`config.mk`:
```
export PLATFORM = ihp-sg13g2
export DESIGN_NAME = ara_rst_seq
export DESIGN_NICKNAME = d
export VERILOG_FILES = /design/src/rtl/ara_rst_pkg.sv /design/src/rtl/ara_rst_seq_sync_filter.sv /design/src/rtl/ara_rst_seq.sv
export SDC_FILE = /design/constraint.sdc
export NUM_CORES = 1
export LEC_CHECK = 0
export BUFFER_PORTS_ARGS = -buffer_cell sg13g2_buf_1
export CAP_MARGIN = 40
export CORE_UTILIZATION = 42
export CTS_CLUSTER_SIZE = 5
export DETAILED_ROUTE_END_ITERATION = 8
export GPL_TIMING_DRIVEN = 0
export SYNTH_ARGS = -nofsm -noshare
export SYNTH_HDL_FRONTEND = slang
export SYNTH_SLANG_ARGS = --single-unit
```
`constraint.sdc`:
```
create_clock -name clk_i -period 3.2 [get_ports clk_i]
set_input_delay 0.32 -clock clk_i [delete_from_list [all_inputs] [get_ports clk_i]]
set_output_delay 0.32 -clock clk_i [all_outputs]
set_load 0.02 [all_outputs]
```
`src/rtl/ara_rst_pkg.sv`:
```
// Shared types and defaults for the board reset sequencer.
// The heartbeat feature is enabled by ARA_RST_SEQ_HEARTBEAT_EN in ara_rst_seq.
package ara_rst_pkg;

    typedef enum logic [2:0] {
        S_RESET     = 3'd0,
        S_WAIT_LOCK = 3'd1,
        S_STABLE    = 3'd2,
        S_FABRIC    = 3'd3,
        S_RUN       = 3'd4
    } rst_state_e;

    localparam int unsigned SYNC_STAGES_DEF     = 2;
    localparam int unsigned DEBOUNCE_CYCLES_DEF = 1_000_000;
    localparam int unsigned LOCK_STABLE_DEF     = 1024;
    localparam int unsigned CORE_DELAY_DEF      = 16;
    localparam int unsigned HEARTBEAT_DIV_DEF   = 25_000_000;

    // Bits needed to hold values 0..n inclusive.
    function automatic int unsigned cnt_width(input int unsigned n);
        return unsigned'($clog2(n + 1));
    endfunction

endpackage

```
`src/rtl/ara_rst_seq_sync_filter.sv`:
```
// Multi-flop synchroniser followed by an optional consecutive-cycle debounce filter.
// FilterCycles <= 1 bypasses the filter and exposes the synchronised value directly.
module ara_sync_filter
    import ara_rst_pkg::*;
#(
    parameter int unsigned SyncStages   = 2,
    parameter int unsigned FilterCycles = 1,
    parameter logic        RstVal       = 1'b0
) (
    input  logic clk,
    input  logic rst,
    input  logic din,
    output logic dout
);

    logic [SyncStages-1:0] chain;
    logic                  synced;

    always_ff @(posedge clk) begin
        if (rst) begin
            chain <= {SyncStages{RstVal}};
        end else begin
            chain <= {chain[SyncStages-2:0], din};
        end
    end

    assign synced = chain[SyncStages-1];

    if (FilterCycles <= 1) begin : g_bypass
        assign dout = synced;
    end else begin : g_filter
        localparam int unsigned CntW = cnt_width(FilterCycles - 1);

        logic [CntW-1:0] cnt;
        logic            deb;

        // Output flips only on the FilterCycles-th consecutive differing cycle.
        always_ff @(posedge clk) begin
            if (rst) begin
                deb <= RstVal;
                cnt <= '0;
            end else if (synced == deb) begin
                cnt <= '0;
            end else if (cnt == CntW'(FilterCycles - 1)) begin
                deb <= synced;
                cnt <= '0;
            end else begin
                cnt <= cnt + 1'b1;
            end
        end

        assign dout = deb;
    end

endmodule

```
`src/rtl/ara_rst_seq.sv`:
```
// Board reset sequencer: PLL-lock qualification, button debounce, staged fabric/core release.
// Define ARA_RST_SEQ_HEARTBEAT_EN to enable the S_RUN heartbeat divider.
module ara_rst_seq
    import ara_rst_pkg::*;
#(
    parameter int unsigned SyncStages       = SYNC_STAGES_DEF,
    parameter int unsigned DebounceCycles   = DEBOUNCE_CYCLES_DEF,
    parameter int unsigned LockStableCycles = LOCK_STABLE_DEF,
    parameter int unsigned CoreDelayCycles  = CORE_DELAY_DEF,
    parameter int unsigned HeartbeatDiv     = HEARTBEAT_DIV_DEF
) (
    input  logic       clk_i,
    input  logic       rst_i,
    input  logic       pll_locked_i,
    input  logic       btn_rst_ni,
    input  logic       ndmreset_i,
    output logic       fabric_rst_no,
    output logic       core_rst_no,
    output logic [2:0] state_o,
    output logic [7:0] lock_lost_cnt_o,
    output logic       heartbeat_o
);

    if (SyncStages < 2 || DebounceCycles < 1 || LockStableCycles < 1 ||
        CoreDelayCycles < 1 || HeartbeatDiv < 1) begin : g_bad_params
        $error("ara_rst_seq: parameter below its minimum");
    end

    localparam int unsigned CntMax = (LockStableCycles > CoreDelayCycles) ?
                                     LockStableCycles : CoreDelayCycles;
    localparam int unsigned CntW   = cnt_width(CntMax);

    logic            lock_s;
    logic            btn_deb;
    rst_state_e      state;
    rst_state_e      state_next;
    logic [CntW-1:0] cnt;
    logic [CntW-1:0] cnt_next;
    logic            lock_lost;
    logic            fabric_d;
    logic            core_d;
    logic [7:0]      lost_cnt;
    logic            fabric_q;
    logic            core_q;

    ara_sync_filter #(
        .SyncStages  (SyncStages),
        .FilterCycles(1),
        .RstVal      (1'b0)
    ) u_lock_sync (
        .clk (clk_i),
        .rst (rst_i),
        .din (pll_locked_i),
        .dout(lock_s)
    );

    ara_sync_filter #(
        .SyncStages  (SyncStages),
        .FilterCycles(DebounceCycles),
        .RstVal      (1'b0)
    ) u_btn_filter (
        .clk (clk_i),
        .rst (rst_i),
        .din (btn_rst_ni),
        .dout(btn_deb)
    );

    always_ff @(posedge clk_i) begin
        if (rst_i) begin
            state    <= S_RESET;
            cnt      <= '0;
            fabric_q <= 1'b0;
            core_q   <= 1'b0;
            lost_cnt <= '0;
        end else begin
            state    <= state_next;
            cnt      <= cnt_next;
            fabric_q <= fabric_d;
            core_q   <= core_d;
            if (lock_lost && lost_cnt != '1) begin
                lost_cnt <= lost_cnt + 8'd1;
            end
        end
    end

    // Lock loss is checked before the button so a simultaneous event is counted once.
    always_comb begin
        state_next = state;
        cnt_next   = cnt;
        lock_lost  = 1'b0;
        case (state)
            S_RESET: state_next = S_WAIT_LOCK;
            S_WAIT_LOCK: begin
                if (lock_s && btn_deb) state_next = S_STABLE;
            end
            S_STABLE: begin
                if (!lock_s || !btn_deb) begin
                    state_next = S_WAIT_LOCK;
                end else if (cnt == CntW'(LockStableCycles - 1)) begin
                    state_next = S_FABRIC;
                end else begin
                    cnt_next = cnt + 1'b1;
                end
            end
            S_FABRIC: begin
                if (!lock_s) begin
                    state_next = S_WAIT_LOCK;
                    lock_lost  = 1'b1;
                end else if (!btn_deb) begin
                    state_next = S_WAIT_LOCK;
                end else if (cnt == CntW'(CoreDelayCycles - 1)) begin
                    state_next = S_RUN;
                end else begin
                    cnt_next = cnt + 1'b1;
                end
            end
            S_RUN: begin
                if (!lock_s) begin
                    state_next = S_WAIT_LOCK;
                    lock_lost  = 1'b1;
                end else if (!btn_deb) begin
                    state_next = S_WAIT_LOCK;
                end
            end
            default: state_next = S_RESET;
        endcase
        if (state_next != state) cnt_next = '0;
    end

    always_comb begin
        fabric_d = (state_next == S_FABRIC) || (state_next == S_RUN);
        core_d   = (state_next == S_RUN) && !ndmreset_i;
    end

    assign fabric_rst_no   = fabric_q;
    assign core_rst_no     = core_q;
    assign state_o         = state;
    assign lock_lost_cnt_o = lost_cnt;

`ifdef ARA_RST_SEQ_HEARTBEAT_EN
    localparam int unsigned HbW = cnt_width(HeartbeatDiv);

    logic [HbW-1:0] hb_div;
    logic           hb;

    always_ff @(posedge clk_i) begin
        if (rst_i || state != S_RUN) begin
            hb_div <= '0;
            hb     <= 1'b0;
        end else if (hb_div == HbW'(HeartbeatDiv - 1)) begin
            hb_div <= '0;
            hb     <= ~hb;
        end else begin
            hb_div <= hb_div + 1'b1;
        end
    end

    assign heartbeat_o = hb;
`else
    assign heartbeat_o = 1'b0;
`endif

endmodule

```
==> results of run 1 <==
[power by group through the flow]
stage               registers (uW)  logic, uW  clock network (uW)
floorplan                      841       18.8                   0
global placement               841       23.0                   0
detailed placement             840       24.9                   0
CTS                            828       25.0                 262
global route                   826       29.2                 291
finish                         829       25.6                 248
[worst max-delay path by stage]
stage	startpoint	end	slack, ps	depth (start not counted)
5_1_grt	u_btn_filter.g_filter.cnt[0]$_SDFF_PP0_	u_btn_filter.g_filter.cnt[9]$_SDFF_PP0_	1200	10
4_1_cts	u_btn_filter.g_filter.cnt[0]$_SDFF_PP0_	u_btn_filter.g_filter.cnt[19]$_SDFF_PP0_	1310	10
3_5_place_dp	u_btn_filter.g_filter.cnt[0]$_SDFF_PP0_	u_btn_filter.g_filter.cnt[19]$_SDFF_PP0_	1330	10
3_3_place_gp	u_btn_filter.g_filter.cnt[0]$_SDFF_PP0_	u_btn_filter.g_filter.cnt[9]$_SDFF_PP0_	1870	8
6_report	u_btn_filter.g_filter.cnt[0]$_SDFF_PP0_	u_btn_filter.g_filter.cnt[19]$_SDFF_PP0_	1350	10
2_1_floorplan	u_btn_filter.g_filter.cnt[0]$_SDFF_PP0_	u_btn_filter.g_filter.cnt[19]$_SDFF_PP0_	2010	8
[cells by family (layout without fill, tap and decap cells)]
| group | after synthesis | count (layout) | share of synthesized area [%] |
|---|---|---|---|
| xor+xnor | 29 | 29 | 8.875 |
| flops | 49 | 49 | 50.61 |
| simple gates | 153 | 153 | 30.49 |
| buf+inv | 21 | 61 | 4.629 |
| other cells | 2 | 50 | 0.3060 |
| compound gates | 24 | 24 | 5.087 |
[routing by layer]
layer	wire [um]	part of all wire [%]	vias up
Metal2	3521	55	821
Metal5	0	0	-
Metal1	-	-	1102
Metal4	57	0.89	0
Metal3	2844	44	13
[critical path, stage by stage (launching register included)]
cell and delay [ps]:
dfrbpq_1 250, and4_1 160, buf_4 110, nand3_1 130
nor4_2 220, nand2b_1 130, buf_8 80, buf_1 200
buf_16 130, buf_1 230, nor2_2 80
[through the flow]
step                      cells  utilization, %  power [uW]
after floorplan             326               -       859.8
after global placement      342           48.32       864.0
after detailed placement    350           48.86       865.3
after CTS                   366           50.42        1114
after global routing        366           50.42        1146
final                       366           50.42        1102
[state kept, by name (all words and copies together) (netlist names)]
register	cells
u_lock_sync.chain	2
u_btn_filter.g_filter.cnt	20
lock_lost_cnt_o	8
cnt	11
fabric_rst_no	1
u_btn_filter.chain	2
core_rst_no	1
u_btn_filter.dout	1
state_o	3
[layout make-up]
type                            count  area [um2]  share of cell area (%)
Sequential cell                    49        2400                   44.17
Clock buffer                        9       130.6                   2.404
Clock inverter                      7       38.10                  0.7012
Inverter                           11       59.88                   1.102
Buffer                             10       159.7                   2.938
Timing Repair Buffer               24       174.2                   3.205
Tie cell                           50       362.9                   6.678
Multi-Input combinational cell    206        2108                   38.80
[placed cells by master, fill, tap and decap left out, drive strengths merged, types with 2 or more instances in the layout]
cell type  count
and2           5
a221oi         2
tiehi         49
or3            4
xor2           9
xnor2         20
a21oi         13
o21ai          8
dfrbpq        49
nor3          16
nand3         12
nor2          46
nand2b         6
or2            3
and3           5
nand2         20
inv           18
and4           2
buf           43
nor4          10
nor2b         10
nand3b         4
nand4          9
==> flow_summary.yaml, run 1 <==
global_routing:
  metal4_usage_pct: 0
  grt_max_degree: 9
  grt_overflow: 0
  grtUsagemetal2_pct: 11.82
  grt_pass1_vias: 1998
  grt_pass1_wl_um: 10800
  track_usage_pct: 4.773
  grt-busiest-layer: "Metal2"
  grt_util_metal3_pct: 7.727
  antenna_found_initial: 0
sta:
  hold_viol: 0
  rsz0062_at_grt: "false"
  timing.hold.ws_ps: 199.5
  setup_violations: 0
  fmax_mhz: 542.0
  fin_crit_sh_pct: 57.66
  drv_fanout: 0
  fin_tns_setup_ps: 0
  min_period_ps: 1845
  fin_ws_ps: 1355
  slew-limit-headroom_pct: 84.83
  tightestPinTransition_ps: 380.4
  slew_viol_final: 0
  skew_ps: 4.788
setup_path:
  reg2reg_to: "u_btn_filter.g_filter.cnt[19]$_SDFF_PP0_"
  end_kind: "register"
  cp_max_fo: 8
  crit_type: "register to register"
  cp.arrival_ps: 1950
  timing.rr.start: "u_btn_filter.g_filter.cnt[0]$_SDFF_PP0_"
  cp-start-kind: "register"
  worstPathRequired_ps: 3310
  reg2reg_depth: 10
  reg2reg_slack_ps: 1350
logic_synthesis:
  synth.distinct_cells: 35
  synth_largest_area_cell: "dfrbpq_1"
  yosysSeqAreaShare_pct: 50.61
  ys.flop_type: "dfrbpq_1"
  synth-seq-cells: 49
  netlist_area_um2: 4743
  synthTopCellsByCount: "dfrbpq_1, nor2_1, xnor2_1"
  yosysTopAreaCellShare_pct: 50.61
  yosys-top-cells-area: "dfrbpq_1, xnor2_1, nor2_1, nand2_1, nor3_1"
  synth_cells: 278
  syn_area_per_cell_um2: 17.06
  yosys_warnings: 1
  synth.most_common_cell: "dfrbpq_1"
clocking:
  cts_tree: "built"
  cts_buffer_depth: 2
  insertion_delay_ps: 230
  ctsHoldBuffers: 0
  cts_root_buffer: "buf_4"
  h-tree-depth: 3
  cts_resized: 0
  clk_pin_slew_ps: 50
  clkSinkCount: 49
  cts_inserted_buffers: 9
  cts_setup_buffers: 0
hold_path:
  hp-class: "input pin to register"
  whs_path_depth: 2
  min_to: "core_rst_no$_SDFF_PP0_"
  worstHoldStart: "ndmreset_i"
layout:
  nets: 366
  diodes: 0
  drive_gt1_share_pct: 9.290
  final_area_um2: 5434
  nFillCells: 647
  areaGrowthSynthToFinish_pct: 14.58
run_status:
  status: "finished clean"
route:
  firstDrtPassIters: 4
  drt_iter0_drc: 121
  vias: 1936
  finalWirelength_um: 6422
  drc: 0
  ant_nets: 0
  routedWlPerCell_um: 17.55
  viasPerCell: 5.290
placed_design:
  post-place-ws_ps: 1329
  dp_hpwl_um: 4853
  gp_congestion: 0.4719
  port_buffers: 16
  placed_area_um2: 5265
die:
  core.rowCount: 27
  start_util_pct: 44.01
  die-area_um2: 19960
  die_h_um: 141.3
  core_um2: 10780
  die_w_um: 141.3
  taps: 0
  pin_count: 19
power_and_ir_drop:
  p_leak_uw: 0.3458
  clock_power_share_pct: 22.5
  p_comb_share_pct: 2.3
  power_density_nw_per_um2: 202.8
  vdd_drop_max_v: 0.002397
  switching_power_uw: 155.5
  p_int_uw: 946.0
  seqPwrFrac_pct: 75.2
  swShare_pct: 14.11
job:
  drv_cap: 0
(Power assumes the default switching activity.)
==> inputs of run 2 (changes only) <==
--- a/config.mk
+++ b/config.mk
@@ -5,6 +5,7 @@
 export SDC_FILE = /design/constraint.sdc
 export NUM_CORES = 1
 export LEC_CHECK = 0
+export ABC_AREA = 1
 export BUFFER_PORTS_ARGS = -buffer_cell sg13g2_buf_1
 export CAP_MARGIN = 40
 export CORE_UTILIZATION = 42
==> constraint.sdc (replaced) <==
create_clock -name clk_i -period 1.55 [get_ports clk_i]
set_input_delay 0.155 -clock clk_i [delete_from_list [all_inputs] [get_ports clk_i]]
set_output_delay 0.155 -clock clk_i [all_outputs]
set_load 0.02 [all_outputs]
==> flow_summary.yaml, run 2 <==
power_and_ir_drop:
  power_density_nw_per_um2: 445.9
  vdd_drop_max_v: 0.004722
  p_leak_uw: 0.3096
setup_path:
  crit_buf_inv: 2
  slowest_delay_ps: 210
  end_kind: "register"
  reg2reg_to: "u_btn_filter.g_filter.cnt[19]$_SDFF_PP0_"
  reg2reg_depth: 11
  cp-start-kind: "register"
  critPathSlowestCell: "nand4_1"
  path_cells: "nand2_2 -> nor3_2 -> nand4_1 -> nor3_2 -> nand4_1 -> buf_2 -> nor3_2 -> buf_1 -> nand3_1 -> nand2_1 -> nor2b_2"
  worstPathRequired_ps: 1670
  crit_type: "register to register"
  worst_path_most_repeated_cell: "nor3_2"
  cp.arrival_ps: 1600
  critPathTopFamily: "simple AND/OR/NAND/NOR gates"
  reg2reg_slack_ps: 70
  crit_path_start: "u_btn_filter.g_filter.cnt[0]$_SDFF_PP0_"
  timing.rr.start: "u_btn_filter.g_filter.cnt[0]$_SDFF_PP0_"
  cp_max_fo: 4
sta:
  slew_viol_final: 0
  setup_violations: 0
  rsz0062_at_grt: "true"
  slew-limit-headroom_pct: 92.55
  fin_crit_sh_pct: 95.72
  hold_viol: 0
  drv_fanout: 0
  fmax_mhz: 674.0
  min_period_ps: 1484
  tightestPinTransition_ps: 186.9
  skew_ps: 6.940
  fin_tns_setup_ps: 0
route:
  viasPerCell: 4.870
  firstDrtPassIters: 4
  metal3_length_um: 2492
  vias: 1841
  ant_nets: 0
  finalWirelength_um: 5830
  wl_metal2_um: 3239
  drc: 0
  wl_metal4_um: 98
  drt_iter0_drc: 77
  routedWlPerCell_um: 15.42
clocking:
  cts_inserted_buffers: 9
  clkSinkCount: 49
  cts_tree: "built"
  h-tree-depth: 3
  clk_pin_slew_ps: 50
  cts_root_buffer: "buf_4"
  cts_buffer_depth: 2
  ctsHoldBuffers: 0
  insertion_delay_ps: 230
die:
  die_h_um: 135.9
  die-area_um2: 18480
  core_um2: 9859
  pin_count: 19
  start_util_pct: 43.39
  core.rowCount: 26
  die_w_um: 135.9
  taps: 0
logic_synthesis:
  synth_largest_area_cell: "dfrbpq_1"
  synth_cells: 283
  synth-seq-cells: 49
  synthTopCellsByCount: "dfrbpq_1, nor2_1, inv_1"
  synth.distinct_cells: 26
  netlist_area_um2: 4278
  yosys-top-cells-area: "dfrbpq_1, nor2_1, nor3_1, nand2_1, inv_1"
  yosysTopAreaCellShare_pct: 56.11
  ys.flop_type: "dfrbpq_1"
  yosys_warnings: 1
  synth.most_common_cell: "dfrbpq_1"
  syn_area_per_cell_um2: 15.12
  yosysSeqAreaShare_pct: 56.11
placed_design:
  placed_area_um2: 4772
  port_buffers: 16
  gp_congestion: 0.4705
  dp_cells: 351
  dp_hpwl_um: 4445
layout:
  final_area_um2: 5079
  multiInputGateArea_um2: 1598
  seqCellArea_um2: 2406
  largest_register_ffs: 20
  final_cells: 378
  drive_gt1_share_pct: 8.201
  largest-register: "u_btn_filter.g_filter.cnt"
  layout_common_cells: "inv_1, tiehi, dfrbpq_1"
  nFillCells: 589
  diodes: 0
  nets: 378
  areaGrowthSynthToFinish_pct: 18.70
job:
  drv_cap: 0
global_routing:
  grt-busiest-layer: "Metal2"
  grtUsagemetal2_pct: 11.99
  grt_overflow: 0
  grt_max_degree: 9
  grt_pass1_vias: 1873
  grt_pass1_wl_um: 10100
  antenna_found_initial: 0
  grt_util_metal3_pct: 7.804
  track_usage_pct: 4.830
  metal4_usage_pct: 0
hold_path:
  worstHoldStart: "ndmreset_i"
  whs_path_depth: 2
  hp-class: "input pin to register"
  min_to: "core_rst_no$_SDFF_PP0_"
run_status:
  status: "finished clean"
==> run 2: what timing repair did <==
action                     in CTS  in global routing
gates resized for setup         4                 13
pin swaps                       2                  7
setup buffers                   2                  9
setup endpoints to repair      16                 23
==> run 2: final cells by class <==
cell class              instances  area share [%]
inverters                      44           4.787
repair buffers                 31           4.966
plain buffers                   6          0.9289
clock buffers                   9           2.572
tie cells                      50           7.145
multi-input cells             182           31.48
flip-flops and latches         49           47.37
clock inverters                 7          0.7503
==> run 2: kinds of logic after synthesis <==
logic type / share of synthesized area [%]
buffers and inverters: 6.701
DFF: 56.11
other: 0.3393
AOI/OAI and AO/OA: 4.367
xor gates and xnor gates: 1.357
and+or+nand+nor: 31.13
==> run 2: worst max path at each step <==
stage	endpoint	slack, ps	cells past startpoint
finish	u_btn_filter.g_filter.cnt[19]$_SDFF_PP0_	70	11
CTS	cnt[7]$_SDFFE_PP0P_	20	14
detailed placement	cnt[6]$_SDFFE_PP0P_	-60	14
global route	u_btn_filter.g_filter.cnt[19]$_SDFF_PP0_	-50	11
floorplan	u_btn_filter.g_filter.cnt[19]$_SDFF_PP0_	230	9
global placement	u_btn_filter.g_filter.cnt[19]$_SDFF_PP0_	30	9
==> run 2: metrics by stage <==
stage               worst slack [ps]  total power (uW)  utilization (%)  hold slack (ps)
finish                         66.39              2264            51.51            46.01
global route                  -52.23              2347            51.51            13.25
CTS                            23.17              2286            50.37            28.94
detailed placement            -57.68              1779            48.40            252.2
global placement               27.31              1778            48.10            248.5
floorplan                      234.9              1769                -            213.7
==> run 2: layer usage <==
layer | vias to the layer above | part of all wire (%)
Metal1 | 1070 | -
Metal2 | 757 | 56
Metal3 | 14 | 43
Metal4 | 0 | 1.7
Metal5 | - | 0
==> run 2: worst reg2reg max path, stage delays in order, from the launching register on <==
cell and delay [ps]:
dfrbpq_2 200, nand2_2 60, nor3_2 130, nand4_1 210
nor3_2 170, nand4_1 110, buf_2 110, nor3_2 120
buf_1 110, nand3_1 70, nand2_1 50, nor2b_2 30
==> run 2: where the power goes <==
part / switching, uW / total (uW) / internal [uW]
Clock: 277 / 505 / 228
Sequential: 3.28 / 1710 / 1710
Combinational: 32.8 / 45.2 / 12.4
Total: 313 / 2260 / 1950
==> inputs of run 3 (changes only) <==
--- a/config.mk
+++ b/config.mk
@@ -12,6 +12,8 @@
 export CTS_CLUSTER_SIZE = 5
 export DETAILED_ROUTE_END_ITERATION = 8
 export GPL_TIMING_DRIVEN = 0
+export PLACE_DENSITY_LB_ADDON = 0.2
+export SKIP_CTS_REPAIR_TIMING = 1
 export SYNTH_ARGS = -nofsm -noshare
 export SYNTH_HDL_FRONTEND = slang
 export SYNTH_SLANG_ARGS = --single-unit
==> flow_summary.yaml, run 3 (synthesis results as in run 2) <==
run_status:
  status: "finished clean"
global_routing:
  grt_pass1_wl_um: 9957
  antenna_found_initial: 0
  metal4_usage_pct: 0
  grt_util_metal3_pct: 7.647
  grt_overflow: 0
  grtUsagemetal2_pct: 12.17
  grt-busiest-layer: "Metal2"
  grt_pass1_vias: 1842
  grt_max_degree: 9
  track_usage_pct: 4.824
setup_path:
  reg2reg_depth: 12
  cp_max_fo: 4
  crit_type: "register to register"
  end_kind: "register"
  cp.arrival_ps: 1530
  worstPathRequired_ps: 1650
  cp-start-kind: "register"
route:
  routedWlPerCell_um: 16.01
  viasPerCell: 4.855
  firstDrtPassIters: 4
  finalWirelength_um: 6084
  ant_nets: 0
  drc: 0
  vias: 1845
  drt_iter0_drc: 87
sta:
  fin_ws_ps: 119.7
  min_period_ps: 1430
  fin_crit_sh_pct: 92.28
  drv_fanout: 0
  setup_violations: 0
  hold_viol: 0
  rsz0062_at_grt: "true"
  fmax_mhz: 699.1
  timing.hold.ws_ps: 41.85
  slew-limit-headroom_pct: 92.41
  slew_viol_final: 0
  skew_ps: 7.069
  tightestPinTransition_ps: 190.3
placed_design:
  port_buffers: 16
  placed_area_um2: 4772
  dp_cells: 351
  post-place-ws_ps: -71.27
  dp_hpwl_um: 4523
  gp_congestion: 0.4726
die:
  start_util_pct: 43.39
  core.rowCount: 26
  pin_count: 19
  core_um2: 9859
  die-area_um2: 18480
  die_w_um: 135.9
  taps: 0
  die_h_um: 135.9
power_and_ir_drop:
  power_density_nw_per_um2: 446.8
  p_leak_uw: 0.3064
  vdd_drop_max_v: 0.003499
clocking:
  clkSinkCount: 49
  cts_inserted_buffers: 9
  h-tree-depth: 3
  clk_pin_slew_ps: 50
  cts_root_buffer: "buf_4"
  cts_tree: "built"
  insertion_delay_ps: 230
  cts_buffer_depth: 2
layout:
  nets: 380
  largest_register_ffs: 20
  drive_gt1_share_pct: 9.211
  seqCellArea_um2: 2406
  final_area_um2: 5097
  areaGrowthSynthToFinish_pct: 19.13
  layout_common_cells: "inv_1, tiehi, dfrbpq_1"
  largest-register: "u_btn_filter.g_filter.cnt"
  final_cells: 380
  nFillCells: 597
  fin_util_pct: 51.69
  multiInputGateArea_um2: 1617
  diodes: 0
hold_path:
  whs_path_depth: 2
  hp-class: "input pin to register"
job:
  drv_cap: 0
run 3: metal layers:
layer   wire [um]  share of wire [%]
Metal4         86                1.4
Metal3       2568                 42
Metal5          0                  0
Metal2       3429                 56
run 3: critical path, stage by stage (launching register included):
cell      delay, ps
dfrbpq_2        200
nand2_2          70
nor3_2          100
nand4_1         110
buf_2           110
nor3_2          130
nand4_1         130
buf_2           110
nor2_1          110
nand2_1          80
inv_2            40
nor2_1           30
nor3_1           80
run 3: worst paths after layout:
path                            slack, ps                               startpoint                                       end
worst max-delay path                  120  u_btn_filter.g_filter.cnt[1]$_SDFF_PP0_  u_btn_filter.g_filter.cnt[17]$_SDFF_PP0_
worst min-delay path                   40                               ndmreset_i                    core_rst_no$_SDFF_PP0_
worst max register to register        120  u_btn_filter.g_filter.cnt[1]$_SDFF_PP0_  u_btn_filter.g_filter.cnt[17]$_SDFF_PP0_
worst min register to register        260         u_btn_filter.chain[0]$_SDFF_PP0_          u_btn_filter.chain[1]$_SDFF_PP0_
run 3: through the flow:
stage               power, uW  TNS [ps]
floorplan                1769         0
global placement         1778         0
detailed placement       1780    -373.1
CTS                      2296    -601.1
global route             2349    -81.01
finish                   2277         0
run 3: cell type report:
class	instances	area share, %
Sequential cell	49	47.21
Clock inverter	7	0.7476
Clock buffer	9	2.563
Multi-Input combinational cell	182	31.72
Tie cell	50	7.120
Buffer	6	0.8900
Timing Repair Buffer	33	4.984
Inverter	44	4.770
run 3: power by group:
group | internal [uW] | total [uW] | switching (uW)
Clock | 228 | 519 | 291
Combinational | 11.6 | 44.9 | 33.3
Sequential | 1710 | 1710 | 3.39
